This design was run with a modified .lib file in place of the original IHP SG13G2 PDK's. Gate delays, capacitances and power were changed (see the excerpt below), so these are not the results of the original IHP SG13G2. The PDK's .lef, .gds and wire RC files are unchanged.

===== src/rtl/div_seq_pkg.sv =====
// Shared word type, FSM state encoding and sign helper for the sequential divider.
package div_seq_pkg;

    localparam int unsigned WORD_W = 32;

    typedef logic [WORD_W-1:0] word_t;

    localparam word_t      ZERO_WORD = '0;
    localparam logic [4:0] CNT_LAST  = 5'd31;

    typedef enum logic [1:0] {
        DIV_IDLE = 2'b00,
        DIV_CALC = 2'b01,
        DIV_DONE = 2'b10
    } div_state_e;

    function automatic word_t neg_if(input word_t v, input logic n);
        return n ? (ZERO_WORD - v) : v;
    endfunction

endpackage


===== src/rtl/div_seq_if.sv =====
// ALU <-> divider handshake: request/operands/control in, ready and results out.
interface div_seq_if;
    import div_seq_pkg::*;

    logic  start;
    logic  sign;
    word_t opr1;
    word_t opr2;
    logic  ex_hold;
    logic  flush;
    logic  ready;
    word_t quot;
    word_t rem;

    modport master (
        output start, sign, opr1, opr2, ex_hold, flush,
        input  ready, quot, rem
    );

    modport slave (
        input  start, sign, opr1, opr2, ex_hold, flush,
        output ready, quot, rem
    );

endinterface


===== src/rtl/div_seq.sv =====
// Radix-2 restoring divider for DIV/DIVU: one quotient bit per cycle, results
// and ready registered, hold while EX is frozen, abort on flush.
module div_seq
    import div_seq_pkg::*;
(
    input logic      clk,
    input logic      rst,
    div_seq_if.slave div
);

    div_state_e state_q, state_d;
    logic [4:0]  cnt_q, cnt_d;
    logic [32:0] prem_q, prem_d;
    word_t       dvd_q, dvd_d;
    word_t       dsr_q, dsr_d;
    logic        dneg_q, dneg_d;
    logic        vneg_q, vneg_d;
    logic        ready_q, ready_d;
    word_t       quot_q, quot_d;
    word_t       rem_q, rem_d;

    // One restoring step; the partial remainder stays below the divisor, so
    // the top bit of the difference is the borrow.
    logic [33:0] shifted, diff;
    logic        qbit;
    logic [32:0] prem_step;
    word_t       quo_step;

    always_comb begin
        shifted   = {prem_q, dvd_q[WORD_W-1]};
        diff      = shifted - {2'b00, dsr_q};
        qbit      = ~diff[33];
        prem_step = qbit ? diff[32:0] : shifted[32:0];
        quo_step  = {dvd_q[WORD_W-2:0], qbit};
    end

    always_comb begin
        state_d = state_q;
        cnt_d   = cnt_q;
        prem_d  = prem_q;
        dvd_d   = dvd_q;
        dsr_d   = dsr_q;
        dneg_d  = dneg_q;
        vneg_d  = vneg_q;
        ready_d = 1'b0;
        quot_d  = quot_q;
        rem_d   = rem_q;

        if (div.flush) begin
            state_d = DIV_IDLE;
        end else begin
            unique case (state_q)
                DIV_IDLE: begin
                    if (div.start) begin
                        dneg_d = div.sign & div.opr1[WORD_W-1];
                        vneg_d = div.sign & div.opr2[WORD_W-1];
                        dvd_d  = neg_if(div.opr1, dneg_d);
                        dsr_d  = neg_if(div.opr2, vneg_d);
                        if (div.opr2 == ZERO_WORD) begin
                            state_d = DIV_DONE;
                            ready_d = 1'b1;
                            quot_d  = '1;
                            rem_d   = div.opr1;
                        end else begin
                            state_d = DIV_CALC;
                            cnt_d   = '0;
                            prem_d  = '0;
                        end
                    end
                end
                DIV_CALC: begin
                    cnt_d  = cnt_q + 5'd1;
                    prem_d = prem_step;
                    dvd_d  = quo_step;
                    if (cnt_q == CNT_LAST) begin
                        state_d = DIV_DONE;
                        ready_d = 1'b1;
                        quot_d  = neg_if(quo_step, dneg_q ^ vneg_q);
                        rem_d   = neg_if(prem_step[WORD_W-1:0], dneg_q);
                    end
                end
                DIV_DONE: begin
                    if (div.ex_hold) begin
                        ready_d = 1'b1;
                    end else begin
                        state_d = DIV_IDLE;
                    end
                end
                default: state_d = DIV_IDLE;
            endcase
        end
    end

    always_ff @(posedge clk or posedge rst) begin
        if (rst) begin
            state_q <= DIV_IDLE;
            cnt_q   <= '0;
            prem_q  <= '0;
            dvd_q   <= '0;
            dsr_q   <= '0;
            dneg_q  <= 1'b0;
            vneg_q  <= 1'b0;
            ready_q <= 1'b0;
            quot_q  <= '0;
            rem_q   <= '0;
        end else begin
            state_q <= state_d;
            cnt_q   <= cnt_d;
            prem_q  <= prem_d;
            dvd_q   <= dvd_d;
            dsr_q   <= dsr_d;
            dneg_q  <= dneg_d;
            vneg_q  <= vneg_d;
            ready_q <= ready_d;
            quot_q  <= quot_d;
            rem_q   <= rem_d;
        end
    end

    assign div.ready = ready_q;
    assign div.quot  = quot_q;
    assign div.rem   = rem_q;

endmodule

===== src/flat_wrapper.sv =====
// flat-port wrapper written by rule: the top's interface ports become plain ports
module div_seq_flat import div_seq_pkg::*;
  (clk, rst, div_start, div_sign, div_opr1, div_opr2, div_ex_hold, div_flush, div_ready, div_quot, div_rem);
  div_seq_if div_i ();
  input logic clk;
  input logic rst;
  input wire logic [$bits(div_i.start)-1:0] div_start;
  input wire logic [$bits(div_i.sign)-1:0] div_sign;
  input wire logic [$bits(div_i.opr1)-1:0] div_opr1;
  input wire logic [$bits(div_i.opr2)-1:0] div_opr2;
  input wire logic [$bits(div_i.ex_hold)-1:0] div_ex_hold;
  input wire logic [$bits(div_i.flush)-1:0] div_flush;
  output wire logic [$bits(div_i.ready)-1:0] div_ready;
  output wire logic [$bits(div_i.quot)-1:0] div_quot;
  output wire logic [$bits(div_i.rem)-1:0] div_rem;
  assign div_i.start = div_start;
  assign div_i.sign = div_sign;
  assign div_i.opr1 = div_opr1;
  assign div_i.opr2 = div_opr2;
  assign div_i.ex_hold = div_ex_hold;
  assign div_i.flush = div_flush;
  assign div_ready = div_i.ready;
  assign div_quot = div_i.quot;
  assign div_rem = div_i.rem;
  div_seq u_core (.clk(clk), .rst(rst), .div(div_i));
endmodule

===== config.mk =====
export PLATFORM = ihp-sg13g2
export DESIGN_NAME = div_seq_flat
export DESIGN_NICKNAME = d
export VERILOG_FILES = /design/src/rtl/div_seq_pkg.sv /design/src/rtl/div_seq_if.sv /design/src/rtl/div_seq.sv /design/src/flat_wrapper.sv
export SDC_FILE = /design/constraint.sdc
export NUM_CORES = 1
export LEC_CHECK = 0
export CAP_MARGIN = 30
export CORE_MARGIN = 25
export CORE_UTILIZATION = 35
export DETAILED_ROUTE_END_ITERATION = 16
export DONT_BUFFER_PORTS = 1
export GPL_TIMING_DRIVEN = 0
export LIB_FILES = /design/modified/sg13g2_stdcell_typ_1p20V_25C.lib
export PLACE_DENSITY = 0.52
export SLEW_MARGIN = 10
export SYNTH_ARGS = -nofsm -noshare
export SYNTH_HDL_FRONTEND = slang
export SYNTH_SLANG_ARGS = --single-unit

===== constraint.sdc =====
create_clock -name clk -period 2.6 [get_ports clk]
set_input_delay 0.26 -clock clk [delete_from_list [all_inputs] [get_ports clk]]
set_output_delay 0.26 -clock clk [all_outputs]
set_load 0.05 [all_outputs]

===== ihp-sg13g2_excerpts/config.mk =====
# From ihp-sg13g2/config.mk (excerpt)
# The design's config.mk overrides what is set with ?=.
export DONT_USE_CELLS += \
sg13g2_lgcp_1 \
sg13g2_sighold \
sg13g2_slgcp_1 \
sg13g2_dfrbp_2
export MIN_ROUTING_LAYER    ?= Metal2
export MAX_ROUTING_LAYER    ?= Metal5

===== ihp-sg13g2_excerpts/tech.lef =====
# From ihp-sg13g2/lef/sg13g2_tech.lef (excerpt)
LAYER Metal2
  TYPE ROUTING ;
  DIRECTION VERTICAL ;
  PITCH 0.48 ;
  WIDTH 0.20 ;
END Metal2
LAYER Metal3
  TYPE ROUTING ;
  DIRECTION HORIZONTAL ;
  PITCH 0.42 ;
  WIDTH 0.20 ;
END Metal3
LAYER Metal4
  TYPE ROUTING ;
  DIRECTION VERTICAL ;
  PITCH 0.48 ;
  WIDTH 0.20 ;
END Metal4
LAYER Metal5
  TYPE ROUTING ;
  DIRECTION HORIZONTAL ;
  PITCH 0.42 ;
  WIDTH 0.20 ;
END Metal5
# From ihp-sg13g2/lef/sg13g2_stdcell.lef (excerpt)
SITE CoreSite
  CLASS CORE ;
  SIZE 0.48 BY 3.78 ;
END CoreSite

===== ihp-sg13g2_excerpts/setRC.tcl =====
# From ihp-sg13g2/setRC.tcl (excerpt)
# kohm/um and pF/um, for estimates until the routed wires are extracted.
set_layer_rc -layer Metal2 -resistance 2.53519E-03 -capacitance 1.69121E-04
set_layer_rc -layer Metal3 -resistance 1.54329E-03 -capacitance 1.82832E-04
set_layer_rc -layer Metal4 -resistance 6.31424E-04 -capacitance 1.66454E-04
set_layer_rc -layer Metal5 -resistance 6.84051E-04 -capacitance 8.57431E-05
set_wire_rc -signal -resistance 2.07259E-03 -capacitance 1.73072E-04
set_wire_rc -clock -resistance 2.48603E-03 -capacitance 1.44812E-04

===== ihp-sg13g2_excerpts/modified/cells.lib =====
/* Modified .lib (not the original IHP SG13G2 values) */
/* An excerpt, not the whole library; the values are the modified ones that the flow read. Cells:
   for some kinds of gate, the type with the most instances after synthesis of run 1. Some cells of
   the worst setup path after synthesis of run 1 are included. Delay tables are given for some arcs
   of that path, cut to the rows and columns near its slews and loads. Of an arc's conditions, only
   those that set its delay on the path are kept. The other tables are samples, cut to their first
   index points. Other cells, attributes and tables are omitted. */
/* /design/modified/sg13g2_stdcell_typ_1p20V_25C.lib (modified) */
library (sg13g2_stdcell_typ_1p20V_25C) {
  delay_model : table_lookup;
  capacitive_load_unit (1,pf);
  leakage_power_unit : "1pW";
  time_unit : "1ns";
  voltage_unit : "1V";
  nom_voltage : 1.2;
  power_lut_template (POWER_7x7ds1) {
    variable_1 : input_transition_time;
    variable_2 : total_output_net_capacitance;
  }
  lu_table_template (TIMING_DELAY_7x7ds1) {
    variable_1 : input_net_transition;
    variable_2 : total_output_net_capacitance;
  }
  power_lut_template (passive_POWER_7x1ds1) {
    variable_1 : input_transition_time;
  }
  cell (sg13g2_a21oi_1) {
    area : 9.072;
    cell_leakage_power : 54.949;
    pin (Y) {
      direction : "output";
      function : "!((A1*A2)+B1)";
      max_capacitance : 0.3;
    }
    pin (A1) {
      direction : "input";
      capacitance : 0.00352629;
    }
    pin (A2) {
      direction : "input";
      capacitance : 0.0035679;
    }
    pin (B1) {
      direction : "input";
      capacitance : 0.0033676;
    }
  }
  cell (sg13g2_a221oi_1) {
    area : 14.5152;
    pin (Y) {
      direction : "output";
      function : "!((A1*A2)+(B1*B2)+C1)";
      max_capacitance : 0.3;
      timing () {
        related_pin : "A2";
        timing_sense : negative_unate;
        timing_type : combinational;
        when : "(A1 * B1 * !B2 * !C1)";
        cell_rise (TIMING_DELAY_7x7ds1) {
          index_1 ("0.0186, 0.0966, 0.174");
          index_2 ("0.001, 0.0234");
          values ( \
            "0.102014, 0.27372", \
            "0.128044, 0.300831", \
            "0.145727, 0.320971" \
          );
        }
      }
    }
    pin (A1) {
      direction : "input";
      capacitance : 0.00347086;
    }
    pin (A2) {
      direction : "input";
      capacitance : 0.00351289;
    }
    pin (B1) {
      direction : "input";
      capacitance : 0.0034217;
    }
    pin (B2) {
      direction : "input";
      capacitance : 0.00353409;
    }
    pin (C1) {
      direction : "input";
      capacitance : 0.0033414;
    }
  }
  cell (sg13g2_and2_1) {
    area : 9.072;
    cell_leakage_power : 105.96;
    pin (X) {
      direction : "output";
      function : "(A*B)";
      max_capacitance : 0.3;
    }
    pin (A) {
      direction : "input";
      capacitance : 0.00277139;
    }
    pin (B) {
      direction : "input";
      capacitance : 0.00276437;
    }
  }
  cell (sg13g2_and4_1) {
    area : 14.5152;
    pin (X) {
      direction : "output";
      function : "(A*B*C*D)";
      max_capacitance : 0.3;
      timing () {
        related_pin : "D";
        timing_sense : positive_unate;
        timing_type : combinational;
        cell_rise (TIMING_DELAY_7x7ds1) {
          index_1 ("0.0966, 0.174");
          index_2 ("0.001, 0.0234, 0.039");
          values ( \
            "0.103924, 0.155526, 0.183674", \
            "0.116651, 0.168902, 0.197043" \
          );
        }
      }
    }
    pin (A) {
      direction : "input";
      capacitance : 0.00258305;
    }
    pin (B) {
      direction : "input";
      capacitance : 0.00272041;
    }
    pin (C) {
      direction : "input";
      capacitance : 0.0027154;
    }
    pin (D) {
      direction : "input";
      capacitance : 0.00272407;
    }
  }
  cell (sg13g2_buf_1) {
    area : 7.2576;
    cell_leakage_power : 93.7694;
    pin (X) {
      direction : "output";
      function : "A";
      max_capacitance : 0.3;
    }
    pin (A) {
      direction : "input";
      capacitance : 0.00217285;
    }
  }
  cell (sg13g2_buf_2) {
    area : 9.072;
    pin (X) {
      direction : "output";
      function : "A";
      max_capacitance : 0.6;
      timing () {
        related_pin : "A";
        timing_sense : positive_unate;
        timing_type : combinational;
        cell_fall (TIMING_DELAY_7x7ds1) {
          index_1 ("0.0186, 0.0966, 0.174");
          index_2 ("0.001, 0.0468");
          values ( \
            "0.0488382, 0.0980544", \
            "0.077863, 0.128119", \
            "0.0969456, 0.148726" \
          );
        }
      }
    }
    pin (A) {
      direction : "input";
      capacitance : 0.00251449;
    }
  }
  cell (sg13g2_dfrbpq_1) {
    area : 48.9888;
    cell_leakage_power : 428.833;
    pin (Q) {
      direction : "output";
      function : "IQ";
      max_capacitance : 0.3;
      timing () {
        related_pin : "CLK";
        timing_sense : non_unate;
        timing_type : rising_edge;
        cell_rise (TIMING_DELAY_7x7ds1) {
          index_1 ("0.0186, 0.0966");
          index_2 ("0.001, 0.0234, 0.039");
          values ( \
            "0.157875, 0.223772, 0.267521", \
            "0.195822, 0.262299, 0.306165" \
          );
        }
      }
    }
    pin (CLK) {
      direction : "input";
      capacitance : 0.0026035;
      internal_power () {
        rise_power (passive_POWER_7x1ds1) {
          index_1 ("0.0186, 0.0966, 0.174");
          values ( \
            "0.00916884, 0.00884821, 0.00887013" \
          );
        }
      }
    }
    pin (D) {
      direction : "input";
      capacitance : 0.00133444;
    }
    pin (RESET_B) {
      direction : "input";
      capacitance : 0.00478146;
    }
    ff (IQ,IQN) {
      clear : "RESET_B'";
      clocked_on : "CLK";
      next_state : "D";
    }
  }
  cell (sg13g2_inv_1) {
    area : 5.4432;
    cell_leakage_power : 35.9118;
    pin (Y) {
      direction : "output";
      function : "!(A)";
      max_capacitance : 0.3;
      timing () {
        related_pin : "A";
        timing_sense : negative_unate;
        timing_type : combinational;
        cell_rise (TIMING_DELAY_7x7ds1) {
          index_1 ("0.0186, 0.0966, 0.174");
          index_2 ("0.001, 0.0234, 0.039");
          values ( \
            "0.0129558, 0.053485, 0.0807263", \
            "0.025095, 0.0802488, 0.108575", \
            "0.0311594, 0.101449, 0.133079" \
          );
        }
      }
    }
    pin (A) {
      direction : "input";
      capacitance : 0.00306817;
    }
  }
  cell (sg13g2_mux2_1) {
    area : 18.144;
    cell_leakage_power : 145.34;
    pin (X) {
      direction : "output";
      function : "(!S*A0)+(S*A1)";
      max_capacitance : 0.3;
      timing () {
        related_pin : "S";
        timing_sense : negative_unate;
        timing_type : combinational;
        when : "(A0 * !A1)";
        cell_fall (TIMING_DELAY_7x7ds1) {
          index_1 ("0.0186, 0.0966, 0.174");
          index_2 ("0.001, 0.0234, 0.039");
          values ( \
            "0.144151, 0.212871, 0.250443", \
            "0.178872, 0.247517, 0.285216", \
            "0.200997, 0.269519, 0.307373" \
          );
        }
      }
    }
    pin (A0) {
      direction : "input";
      capacitance : 0.00283616;
    }
    pin (A1) {
      direction : "input";
      capacitance : 0.0029423;
    }
    pin (S) {
      direction : "input";
      capacitance : 0.00515132;
    }
  }
  cell (sg13g2_nand2_1) {
    area : 7.2576;
    cell_leakage_power : 62.5591;
    pin (Y) {
      direction : "output";
      function : "!(A*B)";
      max_capacitance : 0.3;
    }
    pin (A) {
      direction : "input";
      capacitance : 0.00285707;
    }
    pin (B) {
      direction : "input";
      capacitance : 0.00294834;
    }
  }
  cell (sg13g2_nand3_1) {
    area : 9.072;
    pin (Y) {
      direction : "output";
      function : "!(A*B*C)";
      max_capacitance : 0.3;
      timing () {
        related_pin : "C";
        timing_sense : negative_unate;
        timing_type : combinational;
        cell_fall (TIMING_DELAY_7x7ds1) {
          index_1 ("0.0966, 0.174");
          index_2 ("0.001, 0.0234");
          values ( \
            "0.058025, 0.156634", \
            "0.0699223, 0.175128" \
          );
        }
      }
    }
    pin (A) {
      direction : "input";
      capacitance : 0.00285097;
    }
    pin (B) {
      direction : "input";
      capacitance : 0.0029794;
    }
    pin (C) {
      direction : "input";
      capacitance : 0.00294938;
    }
  }
  cell (sg13g2_nor2_1) {
    area : 7.2576;
    cell_leakage_power : 66.3388;
    pin (Y) {
      direction : "output";
      function : "!(A+B)";
      max_capacitance : 0.3;
    }
    pin (A) {
      direction : "input";
      capacitance : 0.00374004;
    }
    pin (B) {
      direction : "input";
      capacitance : 0.00359044;
    }
  }
  cell (sg13g2_nor2b_2) {
    area : 12.7008;
    pin (Y) {
      direction : "output";
      function : "!(A+!B_N)";
      max_capacitance : 0.6;
      timing () {
        related_pin : "B_N";
        timing_sense : positive_unate;
        timing_type : combinational;
        cell_rise (TIMING_DELAY_7x7ds1) {
          index_1 ("0.0966, 0.174, 0.3294");
          index_2 ("0.001, 0.0468");
          values ( \
            "0.116584, 0.252127", \
            "0.14183, 0.278166", \
            "0.178896, 0.316831" \
          );
        }
      }
    }
    pin (A) {
      direction : "input";
      capacitance : 0.00697613;
    }
    pin (B_N) {
      direction : "input";
      capacitance : 0.00329698;
    }
  }
  cell (sg13g2_o21ai_1) {
    area : 9.072;
    cell_leakage_power : 93.7136;
    pin (Y) {
      direction : "output";
      function : "!((A1+A2)*B1)";
      max_capacitance : 0.3;
      timing () {
        related_pin : "A1";
        timing_sense : negative_unate;
        timing_type : combinational;
        cell_rise (TIMING_DELAY_7x7ds1) {
          index_1 ("0.0186, 0.0966, 0.174");
          index_2 ("0.001, 0.0234, 0.039");
          values ( \
            "0.0501311, 0.16772, 0.248238", \
            "0.0715112, 0.192024, 0.272754", \
            "0.085413, 0.212824, 0.293849" \
          );
        }
      }
      internal_power () {
        related_pin : "B1";
        rise_power (POWER_7x7ds1) {
          index_1 ("0.0186, 0.0966");
          index_2 ("0.001, 0.0234");
          values ( \
            "0.00220946, 0.00287948", \
            "0.00200937, 0.00257155" \
          );
        }
      }
    }
    pin (A1) {
      direction : "input";
      capacitance : 0.00323669;
    }
    pin (A2) {
      direction : "input";
      capacitance : 0.00320698;
    }
    pin (B1) {
      direction : "input";
      capacitance : 0.00308124;
    }
  }
  cell (sg13g2_or3_1) {
    area : 12.7008;
    cell_leakage_power : 124.361;
    pin (X) {
      direction : "output";
      function : "(A+B+C)";
      max_capacitance : 0.3;
    }
    pin (A) {
      direction : "input";
      capacitance : 0.00298336;
    }
    pin (B) {
      direction : "input";
      capacitance : 0.00290677;
    }
    pin (C) {
      direction : "input";
      capacitance : 0.00276354;
    }
  }
  cell (sg13g2_or4_1) {
    area : 14.5152;
    pin (X) {
      direction : "output";
      function : "(A+B+C+D)";
      max_capacitance : 0.3;
      timing () {
        related_pin : "D";
        timing_sense : positive_unate;
        timing_type : combinational;
        cell_fall (TIMING_DELAY_7x7ds1) {
          index_1 ("0.0186, 0.0966");
          index_2 ("0.001, 0.0234");
          values ( \
            "0.123831, 0.200146", \
            "0.146587, 0.223214" \
          );
        }
      }
    }
    pin (A) {
      direction : "input";
      capacitance : 0.00297603;
    }
    pin (B) {
      direction : "input";
      capacitance : 0.00287172;
    }
    pin (C) {
      direction : "input";
      capacitance : 0.00283405;
    }
    pin (D) {
      direction : "input";
      capacitance : 0.00273963;
    }
  }
  cell (sg13g2_xnor2_1) {
    area : 14.5152;
    cell_leakage_power : 124.651;
    pin (Y) {
      direction : "output";
      function : "!(A^B)";
      max_capacitance : 0.3;
      timing () {
        related_pin : "A";
        timing_sense : non_unate;
        timing_type : combinational;
        cell_rise (TIMING_DELAY_7x7ds1) {
          index_1 ("0.0186, 0.0966");
          index_2 ("0.001, 0.0234, 0.039");
          values ( \
            "0.0478686, 0.164045, 0.243185", \
            "0.0721053, 0.192353, 0.271814" \
          );
        }
      }
      internal_power () {
        related_pin : "B";
        rise_power (POWER_7x7ds1) {
          index_1 ("0.0186, 0.0966, 0.174");
          index_2 ("0.001, 0.0234, 0.039");
          values ( \
            "0.00843194, 0.0083969, 0.0082056", \
            "0.00807452, 0.00824163, 0.00820102", \
            "0.00808043, 0.0082564, 0.00819811" \
          );
        }
      }
    }
    pin (A) {
      direction : "input";
      capacitance : 0.00545314;
    }
    pin (B) {
      direction : "input";
      capacitance : 0.00493566;
    }
  }
}

# results with the modified .lib
Use of the excerpt's cells after synthesis of run 1
{"cell": "o21ai_1", "n": 174, "total_area_um2": 1578.5}
{"cell": "dfrbpq_1", "n": 171, "total_area_um2": 8377.1}
{"cell": "nand2_1", "n": 163, "total_area_um2": 1183.0}
{"cell": "buf_1", "n": 154, "total_area_um2": 1117.7}
{"cell": "a21oi_1", "n": 141, "total_area_um2": 1279.2}
{"cell": "nor2_1", "n": 138, "total_area_um2": 1001.5}
{"cell": "xnor2_1", "n": 124, "total_area_um2": 1799.9}
{"cell": "inv_1", "n": 91, "total_area_um2": 495.3}
{"cell": "buf_2", "n": 46, "total_area_um2": 417.3}
{"cell": "and2_1", "n": 34, "total_area_um2": 308.4}
{"cell": "nand3_1", "n": 27, "total_area_um2": 244.9}
{"cell": "a221oi_1", "n": 26, "total_area_um2": 377.4}
{"cell": "mux2_1", "n": 22, "total_area_um2": 399.2}
{"cell": "or3_1", "n": 13, "total_area_um2": 165.1}
{"cell": "and4_1", "n": 8, "total_area_um2": 116.1}
{"cell": "or4_1", "n": 7, "total_area_um2": 101.6}
{"cell": "nor2b_2", "n": 3, "total_area_um2": 38.1}
{"cell": "types not in the excerpt (18)", "n": 440, "total_area_um2": 5227.7}
{"cell": "all cells", "n": 1782, "total_area_um2": 24228.1}

Cell delays on the worst setup path before layout of run 1
OpenSTA, ideal clock, no wires.
{"block": "synth_path_start", "path_kind": "input to register", "input_arrival_ns": 0.2600}
{"cell": "buf_2", "pins": "A->X", "edges": "fall->fall", "in_slew_ns": 0.0000, "fanout": 5, "output_load_pF": 0.0194, "cell_delay_ns": 0.0616}
{"cell": "nor4_2", "pins": "B->Y", "edges": "fall->rise", "in_slew_ns": 0.0335, "fanout": 3, "output_load_pF": 0.0093, "cell_delay_ns": 0.1612}
{"cell": "and4_1", "pins": "D->X", "edges": "rise->rise", "in_slew_ns": 0.1398, "fanout": 3, "output_load_pF": 0.0099, "cell_delay_ns": 0.1316}
{"cell": "nand4_1", "pins": "D->Y", "edges": "rise->fall", "in_slew_ns": 0.0407, "fanout": 1, "output_load_pF": 0.0025, "cell_delay_ns": 0.0714}
{"cell": "buf_2", "pins": "A->X", "edges": "fall->fall", "in_slew_ns": 0.0471, "fanout": 4, "output_load_pF": 0.0159, "cell_delay_ns": 0.0756}
{"cell": "nor4_2", "pins": "D->Y", "edges": "fall->rise", "in_slew_ns": 0.0304, "fanout": 3, "output_load_pF": 0.0104, "cell_delay_ns": 0.1230}
{"cell": "nand3_1", "pins": "C->Y", "edges": "rise->fall", "in_slew_ns": 0.1481, "fanout": 1, "output_load_pF": 0.0025, "cell_delay_ns": 0.0727}
{"cell": "buf_2", "pins": "A->X", "edges": "fall->fall", "in_slew_ns": 0.0390, "fanout": 5, "output_load_pF": 0.0200, "cell_delay_ns": 0.0770}
{"cell": "nor4_2", "pins": "C->Y", "edges": "fall->rise", "in_slew_ns": 0.0350, "fanout": 2, "output_load_pF": 0.0071, "cell_delay_ns": 0.1329}
{"cell": "nor2b_2", "pins": "B_N->Y", "edges": "rise->rise", "in_slew_ns": 0.1229, "fanout": 4, "output_load_pF": 0.0132, "cell_delay_ns": 0.1615}
{"cell": "nand4_1", "pins": "C->Y", "edges": "rise->fall", "in_slew_ns": 0.0740, "fanout": 1, "output_load_pF": 0.0025, "cell_delay_ns": 0.0765}
{"cell": "buf_2", "pins": "A->X", "edges": "fall->fall", "in_slew_ns": 0.0489, "fanout": 4, "output_load_pF": 0.0119, "cell_delay_ns": 0.0720}
{"cell": "or4_1", "pins": "D->X", "edges": "fall->fall", "in_slew_ns": 0.0260, "fanout": 1, "output_load_pF": 0.0025, "cell_delay_ns": 0.1310}
{"cell": "buf_2", "pins": "A->X", "edges": "fall->fall", "in_slew_ns": 0.0355, "fanout": 5, "output_load_pF": 0.0185, "cell_delay_ns": 0.0740}
{"cell": "or4_1", "pins": "D->X", "edges": "fall->fall", "in_slew_ns": 0.0332, "fanout": 1, "output_load_pF": 0.0035, "cell_delay_ns": 0.1365}
{"cell": "a221oi_1", "pins": "A2->Y", "edges": "fall->rise", "in_slew_ns": 0.0383, "fanout": 1, "output_load_pF": 0.0022, "cell_delay_ns": 0.1178}
{"cell": "buf_1", "pins": "A->X", "edges": "rise->rise", "in_slew_ns": 0.0854, "fanout": 4, "output_load_pF": 0.0109, "cell_delay_ns": 0.0860}
{"cell": "buf_2", "pins": "A->X", "edges": "rise->rise", "in_slew_ns": 0.0447, "fanout": 10, "output_load_pF": 0.0379, "cell_delay_ns": 0.1003}
{"cell": "mux2_1", "pins": "S->X", "edges": "rise->fall", "in_slew_ns": 0.0697, "fanout": 1, "output_load_pF": 0.0013, "cell_delay_ns": 0.1680}
{"block": "synth_path_end", "arrival_time_ns": 2.2904, "t_required_ns": 2.4749, "path_slack_ns": 0.1845}

# results with the modified .lib
==> results.toml, run 1 <==
[placed_design]
hpwl_um = 53710
dpl_worst_slack_ps = -768.1
dpl_cell_area_sq_um = 25030
routabilityCongestion = 0.5222
io_buffers = 0
placed_cells = 1892

[drt]
drc = 0
drtPass1Iterations = 5
vias_per_cell = 6.431
wl_per_cell_um = 32.51
drtIter0Drc = 906
wirelength_um = 67320
ant_nets = 0
vias = 13319

[global_route]
grt_pass1_wl_um = 96780
grt_util_metal2_pct = 20.49
antenna_found_initial = 0
grt_overflow_total = 0
grt.metal3_usage_pct = 14.71
grt_pass1_vias = 12933
track_usage_pct = 8.730
grt_max_degree = 17
busiest_layer = "Metal2"
metal4_usage_pct = 0.2907

[clocking]
clk_path_buf_depth = 3
numCtsBuffers = 49
clk_latency_ps = 290
cts_hold_buf = 0
cts_num_sinks = 171
path_clk_slew_ps = 20
cts_root_buf = "buf_8"
ctsHtreeMaxLevel = 5
cts_tree = "built"

[yosys]
synth.cell_area_sq_um = 24230
synth_seq_area_share_pct = 34.58
syn_area_per_cell_sq_um = 13.60
ys_seq_elements = 171
ys_types = 35
ys_dominant_reg_cell = "dfrbpq_1"
yosys_warnings = 1
syn_inst = 1782
syn_nets = 1852

[floorplan]
io_pins = 135
die_area_sq_um = 98040
taps = 0
fp.dieH_um = 313.1
initial_core_util_pct = 35.38
core_sq_um = 68480
rows = 69
die_w_um = 313.1

[sta]
worst_slack_ps = -0.2578
tightest_slew_ps = 528.5
holdWs_ps = 101.1
max_freq_mhz = 384.6
max_slew_margin_pct = 78.92
grt_setup_unrepaired = "true"
clock_skew_ps = 10.74
drv_fanout = 1
final-setup-viol-count = 1
min_period_ps = 2600
hold_viol = 0
fin_crit_sh_pct = 100.0
slew_viol_final = 0

[critical_path]
reg2reg_from = "u_core.prem_q[14]"
crit_fanout = 7
worstSetupPathType = "flop to flop"
worstPathCellList = "buf_8 -> xnor2_1 -> nand4_1 -> buf_1 -> or2_1 -> or3_1 -> o21ai_1 -> buf_4 -> buf_16 -> a21o_1 -> buf_8 -> buf_8 -> nor3_2 -> nor4_2 -> nand4_1 -> buf_4 -> or4_1 -> buf_8 -> nor3_2 -> buf_2 -> buf_2 -> nor3_2 -> nand3b_1 -> a22oi_1"
r2r_slack_ps = -0.3
startpoint = "u_core.prem_q[14]"
slowest_stage = "dfrbpq_1"
worst_setup_path_end_kind = "flop"
cp_top_family = "simple AND/OR/NAND/NOR gates"
crit_cells = 24
slowest_delay_ps = 190
required_ps = 2750
arrival_ps = 2750
endpoint = "u_core.div.rem[18]"
crit_top_cell = "buf_8"
r2r.worst_path.cells = 24
start_kind = "flop"
path_buf_inv = 10
r2r_end = "u_core.div.rem[18]"

[finish]
regArea_sq_um = 8393
n_antenna_cell = 0
stdcell_area_sq_um = 28120
drive_above_1_share_pct = 12.99
utilization_pct = 41.06
multiInputGateArea_sq_um = 13300
syn_to_final_growth_pct = 16.06
fillers = 4380
fin_nets = 2132
final_cells = 2071

[run_status]
status = "complete, but fails checks"
violations = "max-fanout violations, negative setup slack"

[hold_path]
hold_class = "input pin to flop"

[job]
drv_cap = 0

[pwr]
ir_drop_mv = 15.83
p_leak_nw = 2096
powerDensity_nw_per_um2 = 530.4
==> placed cells by master, fill, tap and decap left out, types with 27 or more instances in the layout <==
cell type | synthesis | layout
nand2b_1 | 46 | 44
inv_1 | 91 | 91
buf_8 | 10 | 58
o21ai_1 | 174 | 174
xnor2_1 | 124 | 124
a21oi_1 | 141 | 133
nor2b_1 | 51 | 41
nor2_1 | 138 | 138
nand3_1 | 27 | 27
buf_2 | 46 | 83
xor2_1 | 57 | 57
and2_1 | 34 | 34
nand2_1 | 163 | 162
nor3_1 | 52 | 48
buf_1 | 154 | 327
dfrbpq_1 | 171 | 162
a22oi_1 | 38 | 38
buf_4 | 32 | 46
a21o_1 | 50 | 48
==> final cells by class <==
type / count / share of cell area [%]
Timing Repair Buffer: 249 / 7.711
Clock buffer: 60 / 5.704
Multi-Input combinational cell: 1278 / 47.29
Inverter: 91 / 1.762
Sequential cell: 171 / 29.85
Buffer: 222 / 7.685
==> repair_timing <==
action / in CTS / in global routing
setup buffers: 77 / 73
pin swaps: 32 / 66
gates resized for setup: 58 / 79
hold endpoints to repair: 0 / 0
setup endpoints to repair: 94 / 85
==> worst reg2reg max path: stages (launching register included) <==
cell	delay, ps
dfrbpq_1	190
buf_8	70
xnor2_1	80
nand4_1	140
buf_1	80
or2_1	90
or3_1	150
o21ai_1	80
buf_4	100
buf_16	60
a21o_1	100
buf_8	70
buf_8	50
nor3_2	40
nor4_2	190
nand4_1	110
buf_4	80
or4_1	190
buf_8	70
nor3_2	110
buf_2	100
buf_2	70
nor3_2	30
nand3b_1	150
a22oi_1	90
==> cells by family after synthesis <==
| family | after synthesis | synth area share [%] |
|---|---|---|
| DFF | 171 | 34.58 |
| muxes | 22 | 1.648 |
| AOI/OAI and AO/OA | 434 | 17.97 |
| buffers and inverters | 333 | 11.27 |
| and+or+nand+nor | 641 | 23.69 |
| xor gates and xnor gates | 181 | 10.84 |
==> how the worst min path moves through the flow <==
stage / from / end / slack [ps] / cells past startpoint
final: div_opr1[8] / u_core.div.rem[8] / 100 / 2
after detailed placement: u_core.cnt_q[4] / u_core.cnt_q[4] / 280 / 2
after global routing: div_opr1[8] / u_core.div.rem[8] / 60 / 2
after CTS: div_opr1[5] / u_core.div.rem[5] / 50 / 2
after floorplan: u_core.cnt_q[4] / u_core.cnt_q[4] / 260 / 2
after global placement: u_core.cnt_q[4] / u_core.cnt_q[4] / 270 / 2
==> layer usage <==
metal / share of wire, % / vias to the layer above / routed length [um]
Metal3: 46 / 390 / 30970
Metal5: 0.16 / - / 107
Metal4: 4.3 / 14 / 2903
Metal1: - / 6626 / -
Metal2: 50 / 6289 / 33350
==> synthesized netlist by cell type, types with 21 or more instances <==
master | number | share of area (%)
nor3_1 | 52 | 1.9
nor2_1 | 138 | 4.1
o21ai_1 | 174 | 6.5
buf_4 | 32 | 1.9
a221oi_1 | 26 | 1.6
dfrbpq_1 | 171 | 35
a21oi_1 | 141 | 5.3
inv_1 | 91 | 2.0
and2_1 | 34 | 1.3
nor2b_1 | 51 | 1.9
a22oi_1 | 38 | 1.7
buf_2 | 46 | 1.7
mux2_1 | 22 | 1.6
nand4_1 | 23 | 1.0
nand2_1 | 163 | 4.9
nand2b_1 | 46 | 1.7
a21o_1 | 50 | 2.6
xnor2_1 | 124 | 7.4
buf_1 | 154 | 4.6
and3_1 | 21 | 1.1
xor2_1 | 57 | 3.4
nand3_1 | 27 | 1.0
==> sequential cells by signal, summed over array words and instances (netlist names) <==
name,cells
u_core.div.rem,32
u_core.dvd_q,32
u_core.dsr_q,32
u_core.cnt_q,5
u_core.div.ready,1
u_core.dneg_q,1
u_core.prem_q,33
u_core.div.quot,32
u_core.vneg_q,1
u_core.state_q,2
==> where the power goes <==
| part | switching (mW) | internal (mW) |
|---|---|---|
| combinational | 4.00 | 3.47 |
| sequential | 1.06 | 3.87 |
| clock | 0.930 | 1.58 |
| total | 6.00 | 8.91 |
==> stage by stage <==
stage               power [mW]  setup TNS (ps)
finish                   14.91         -0.2578
global route             15.79           -1247
detailed placement       11.31          -49600
floorplan                9.657               0
CTS                      14.30               0
global placement         11.13         -107580
(Power assumes the default switching activity.)
==> run 2, diff against run 1 <==
Settings changed: CORE_UTILIZATION 35 to 65, PLACE_DENSITY 0.52 to 0.86, RECOVER_POWER set to 25.
# results with the modified .lib
==> run 2 against run 1 <==
The flow still finishes with violations (max-fanout violations, negative setup slack). Critical endpoint is now u_core.div.rem[25]. Largest cell class unchanged. Critical path type unchanged. Clock skew hardly changed. Setup slack worse by 91 ps. Highest routed layer unchanged. Final cell count is 1.7% higher.
==> results.toml, run 2 (synthesis results as in run 1) <==
[run_status]
status = "complete, but fails checks"
violations = "max-fanout violations, negative setup slack"

[global_route]
grt_overflow_total = 0
grt_pass1_wl_um = 91220
antenna_found_initial = 0
track_usage_pct = 13.39
grt_max_degree = 17
grt_pass1_vias = 12784

[finish]
drive_above_1_share_pct = 12.77
final_cells = 2107
utilization_pct = 78.11
syn_to_final_growth_pct = 17.28
n_antenna_cell = 0
fin_nets = 2168
final_cell_mix = "buf_1, o21ai_1, nand2_1"
final_common_cell = "buf_1"
largest_register_ffs = 33
top_register = "u_core.prem_q"

[sta]
drv_fanout = 1
grt_setup_unrepaired = "true"
fin_crit_sh_pct = 103.5
min_period_ps = 2691
final-setup-viol-count = 14
clock_skew_ps = 10.53
max_freq_mhz = 371.6
holdWs_ps = 93.15
tightest_slew_ps = 368.2
setup_tns_ps = -882.9
max_slew_margin_pct = 85.31
hold_viol = 0
slew_viol_final = 0
worst_slack_ps = -91.08

[drt]
routed-wl-metal3_um = 26020
drtPass1Iterations = 7
metal2_length_um = 30470
vias = 14576
metal4WireLength_um = 9115
drc = 0
drtIter0Drc = 1359
wirelength_um = 65810
vias_per_cell = 6.918
wl_per_cell_um = 31.24
ant_nets = 0

[floorplan]
core_sq_um = 36380
taps = 0
die_area_sq_um = 59080
initial_core_util_pct = 66.60
die_w_um = 243.1
fp.dieH_um = 243.1
rows = 50
io_pins = 135

[critical_path]
worst_setup_path_end_kind = "flop"
crit_fanout = 8
arrival_ps = 2850
slowest_stage = "nor4_2"
required_ps = 2760
start_kind = "flop"
worstSetupPathType = "flop to flop"
crit_top_cell = "buf_2"
worstPathCellList = "buf_2 -> buf_4 -> nor2b_2 -> buf_1 -> nor4_2 -> buf_2 -> a21o_1 -> buf_2 -> a221oi_1 -> buf_2 -> o21ai_1 -> o21ai_1 -> nor4_2 -> nand4_1 -> buf_4 -> or4_1 -> buf_8 -> nor4_2 -> buf_2 -> buf_8 -> a21oi_2 -> mux2_1 -> a22oi_1"
path_buf_inv = 10
cp_top_family = "simple AND/OR/NAND/NOR gates"
slowest_delay_ps = 190

[pwr]
powerDensity_nw_per_um2 = 526.1
ir_drop_mv = 9.123
p_leak_nw = 563.0

[clocking]
clk_path_buf_depth = 3
path_clk_slew_ps = 20
cts_hold_buf = 0
cts_root_buf = "buf_8"
numCtsBuffers = 49
ctsHtreeMaxLevel = 5
cts_tree = "built"
clk_latency_ps = 290
cts_num_sinks = 171

[placed_design]
hpwl_um = 47500
routabilityCongestion = 0.5358
dpl_worst_slack_ps = -631.6
placed_cells = 1893
io_buffers = 0

[job]
drv_cap = 0

[hold_path]
hold_class = "input pin to flop"
## run 2: cell count changes in the layout (fill, tap and decap cells not counted), moves of 3 or more
cell,before,now
mux2_2,3,0
mux2_1,19,22
nor2b_2,13,10
buf_4,46,50
a21oi_2,13,16
nor2b_1,41,44
a21oi_1,133,130
buf_1,327,360
## run 2: worst paths after layout
path,startpoint,to,slack (ps),cells past startpoint
setup / recovery,u_core.dsr_q[5],u_core.div.rem[25],-90,23
hold / removal,div_opr1[8],u_core.div.rem[8],90,2
setup reg to reg,u_core.dsr_q[5],u_core.div.rem[25],-90,23
hold reg to reg,u_core.cnt_q[4],u_core.cnt_q[4],290,2
max in group asynchronous,rst,u_core.div.rem[5],1690,5
min in group asynchronous,rst,u_core.dsr_q[30],290,2
## run 2: layout make-up
class,instances,area [sq um]
repair buffers,276,2346
flip-flops and latches,171,8393
clock buffers,60,1604
plain buffers,231,2272
fillers,1447,7963
inverters,91,495.3
multi-input cells,1278,13310
## run 2: repair_timing
item                       CTS  global route
setup buffers               46           119
pin swaps                   21            70
gates resized for setup     32           105
setup endpoints to repair   91            93
## run 2: per-layer routing
metal	up-vias	global-route usage (%)	part of all wire, %
Metal5	-	0	0.30
Metal4	28	1.805	14
Metal3	1128	19.48	40
Metal2	6723	34.03	46
Metal1	6697	-	-
## run 2: report_power, final
group / internal, mW / total, mW / switching, mW
Sequential: 3.87 / 4.91 / 1.04
Combinational: 3.37 / 7.56 / 4.20
Clock: 1.58 / 2.48 / 0.898
Total: 8.81 / 15.0 / 6.14
## run 2: per-stage QoR
step           power [mW]  area, sq um
2_1_floorplan       9.657        24230
3_3_place_gp        10.81        24230
3_5_place_dp        11.13        25040
4_1_cts             13.89        27100
5_1_grt             15.59        28420
6_report            14.95        28420
==> run 3, diff against run 2 <==
Settings changed: CORE_UTILIZATION 65 to 59, PLACE_DENSITY 0.86 to 0.82.
Clock period 2.6 ns to 2.2 ns, I/O delays scaled along.
# results with the modified .lib
==> run 3 against run 2 <==
The run still ends with max-fanout violations, negative setup slack unresolved. Highest routed layer unchanged. Hold slack lost 36 ps. Clock power grew 20%. Sequential cell count is the same. Non-clock buffer count grew 26. Critical path type unchanged. Via count grew 4.7%. Sequential power grew 20%. First-iteration DRC count grew 24%. Register-to-register slack lost 480 ps. Clock skew shrank 1.4 ps. Sequential share of layout area shrank 2.3 points. Final cell count grew 1.2%. Global-route usage shrank 0.57 points.
==> results.toml, run 3 (synthesis results as in run 1) <==
[run_status]
status = "complete, but fails checks"
violations = "max-fanout violations, negative setup slack"

[drt]
drtIter0Drc = 1686
ant_nets = 0
vias_per_cell = 7.151
vias = 15254
wl_per_cell_um = 34.16
wirelength_um = 72860
drc = 0
drtPass1Iterations = 5

[floorplan]
core_sq_um = 40480
rows = 53
die_area_sq_um = 63830
initial_core_util_pct = 59.85
io_pins = 135
taps = 0
fp.dieH_um = 252.7
die_w_um = 252.7

[critical_path]
slowest_stage = "nor4_2"
worstSetupPathType = "flop to flop"
start_kind = "flop"
crit_fanout = 8
worstPathCellList = "buf_1 -> xnor2_1 -> nand4_1 -> nor2b_1 -> a221oi_1 -> buf_2 -> buf_8 -> nor2b_2 -> a21o_1 -> buf_8 -> buf_1 -> nor3_2 -> nor4_2 -> nand4_1 -> buf_4 -> buf_1 -> buf_2 -> buf_8 -> nor4_2 -> a21o_1 -> xnor2_1 -> o21ai_1 -> mux2_1"
slowest_delay_ps = 220
worst_setup_path_end_kind = "flop"
startpoint = "u_core.prem_q[24]"
arrival_ps = 2930
endpoint = "u_core.div.rem[17]"
reg2reg_from = "u_core.prem_q[24]"
r2r_end = "u_core.div.rem[17]"
required_ps = 2360
r2r.worst_path.cells = 23
r2r_slack_ps = -570

[job]
drv_cap = 0

[sta]
drv_fanout = 1
fin_crit_sh_pct = 125.8
max_freq_mhz = 361.3
slew_viol_final = 0
max_slew_margin_pct = 82.84
final-setup-viol-count = 91
grt_setup_unrepaired = "true"
tightest_slew_ps = 430.4
clock_skew_ps = 9.130
min_period_ps = 2768
hold_viol = 0
worst_slack_ps = -568.1

[global_route]
track_usage_pct = 12.82
grt_pass1_wl_um = 96310
metal4_usage_pct = 1.894
grt.metal3_usage_pct = 18.83
antenna_found_initial = 0
grt_pass1_vias = 13170
busiest_layer = "Metal2"
grt_util_metal2_pct = 32.14
grt_overflow_total = 0
grt_max_degree = 17

[finish]
drive_above_1_share_pct = 17.77
multiInputGateArea_sq_um = 13580
largest_register_ffs = 33
final_cell_mix = "buf_1, o21ai_1, nand2_1"
syn_to_final_growth_pct = 27.36
fillers = 1529
fin_nets = 2194
n_antenna_cell = 0
top_register = "u_core.prem_q"
regArea_sq_um = 8412
final_common_cell = "buf_1"

[clocking]
cts_hold_buf = 0
numCtsBuffers = 49
cts_tree = "built"
cts_root_buf = "buf_8"
path_clk_slew_ps = 20
cts_num_sinks = 171
clk_latency_ps = 290
clk_path_buf_depth = 3
ctsHtreeMaxLevel = 5

[placed_design]
routabilityCongestion = 0.5338
hpwl_um = 47720
io_buffers = 0
dpl_worst_slack_ps = -1010

[hold_path]
hold_class = "input pin to flop"

[pwr]
p_leak_nw = 717.5
ir_drop_mv = 20.88
powerDensity_nw_per_um2 = 620.1
power_mw = 19.14
==> run 3: cell types whose count changed in the layout (fill, tap and decap cells not counted), moves of 7 or more <==
cell      delta
dfrbpq_2    +10
buf_4       -18
dfrbpq_1    -10
nand2_1      -7
buf_16      +41
buf_8       +34
nand2_2      +7
buf_2       -11
nor2_1      -11
buf_1       -20
nor2_2      +11
a21oi_1     -20
a21oi_2     +20
==> run 3: worst min-delay path by stage <==
stage / end / startpoint / cells past startpoint / slack (ps)
2_1_floorplan: u_core.cnt_q[4] / u_core.cnt_q[4] / 2 / 260
3_3_place_gp: u_core.cnt_q[4] / u_core.cnt_q[4] / 2 / 270
3_5_place_dp: u_core.cnt_q[4] / u_core.cnt_q[4] / 2 / 280
4_1_cts: u_core.dsr_q[21] / div_opr2[21] / 2 / 40
5_1_grt: u_core.div.rem[8] / div_opr1[8] / 2 / 30
6_report: u_core.div.rem[8] / div_opr1[8] / 2 / 60
==> run 3: cell type report <==
cell class / instances / area share, %
clock buffer: 60 / 5.198
multi-input combinational: 1278 / 43.99
inverter: 91 / 1.605
buffer: 211 / 8.655
sequential: 171 / 27.26
timing repair buffer: 322 / 13.29
==> run 3: per-stage QoR <==
step | setup TNS (ps) | cell area (sq um) | instances | hold WS [ps] | utilization [%]
3_3_place_gp | -146320 | 24560 | 1782 | 268.1 | 60.66
5_1_grt | -30260 | 30860 | 2133 | 30.99 | 76.22
6_report | -15700 | 30860 | 2133 | 56.68 | 76.22
3_5_place_dp | -80360 | 25370 | 1894 | 277.6 | 62.67
2_1_floorplan | -11490 | 24560 | 1782 | 255.7 | -
4_1_cts | -4197 | 28550 | 2061 | 41.08 | 70.53
==> run 3: what timing repair did <==
action | CTS | global route
setup buffers | 129 | 87
gates resized for setup | 157 | 198
endpoints found under the setup margin | 106 | 102
pin swaps | 79 | 102
==> run 3: metal layers <==
metal / part of all wire [%] / wire length, um
Metal5: 0.25 / 180
Metal3: 39 / 28280
Metal4: 14 / 10490
Metal2: 47 / 33910
==> run 3: worst max-delay path: cells and delay by family, from the launching register on <==
kind                   cells  cell delay (ps)
multiplexers               1              150
AO/OA/AOI/OAI              4              510
AND/OR/NAND/NOR            7              890
buffers and inverters      9              720
XOR/XNOR                   2              180
flip-flops                 1              180
==> run 3: power breakdown <==
part / internal [mW] / switching (mW)
Clock: 1.87 / 1.10
Combinational: 4.76 / 5.52
Sequential: 4.58 / 1.31
Total: 11.2 / 7.94
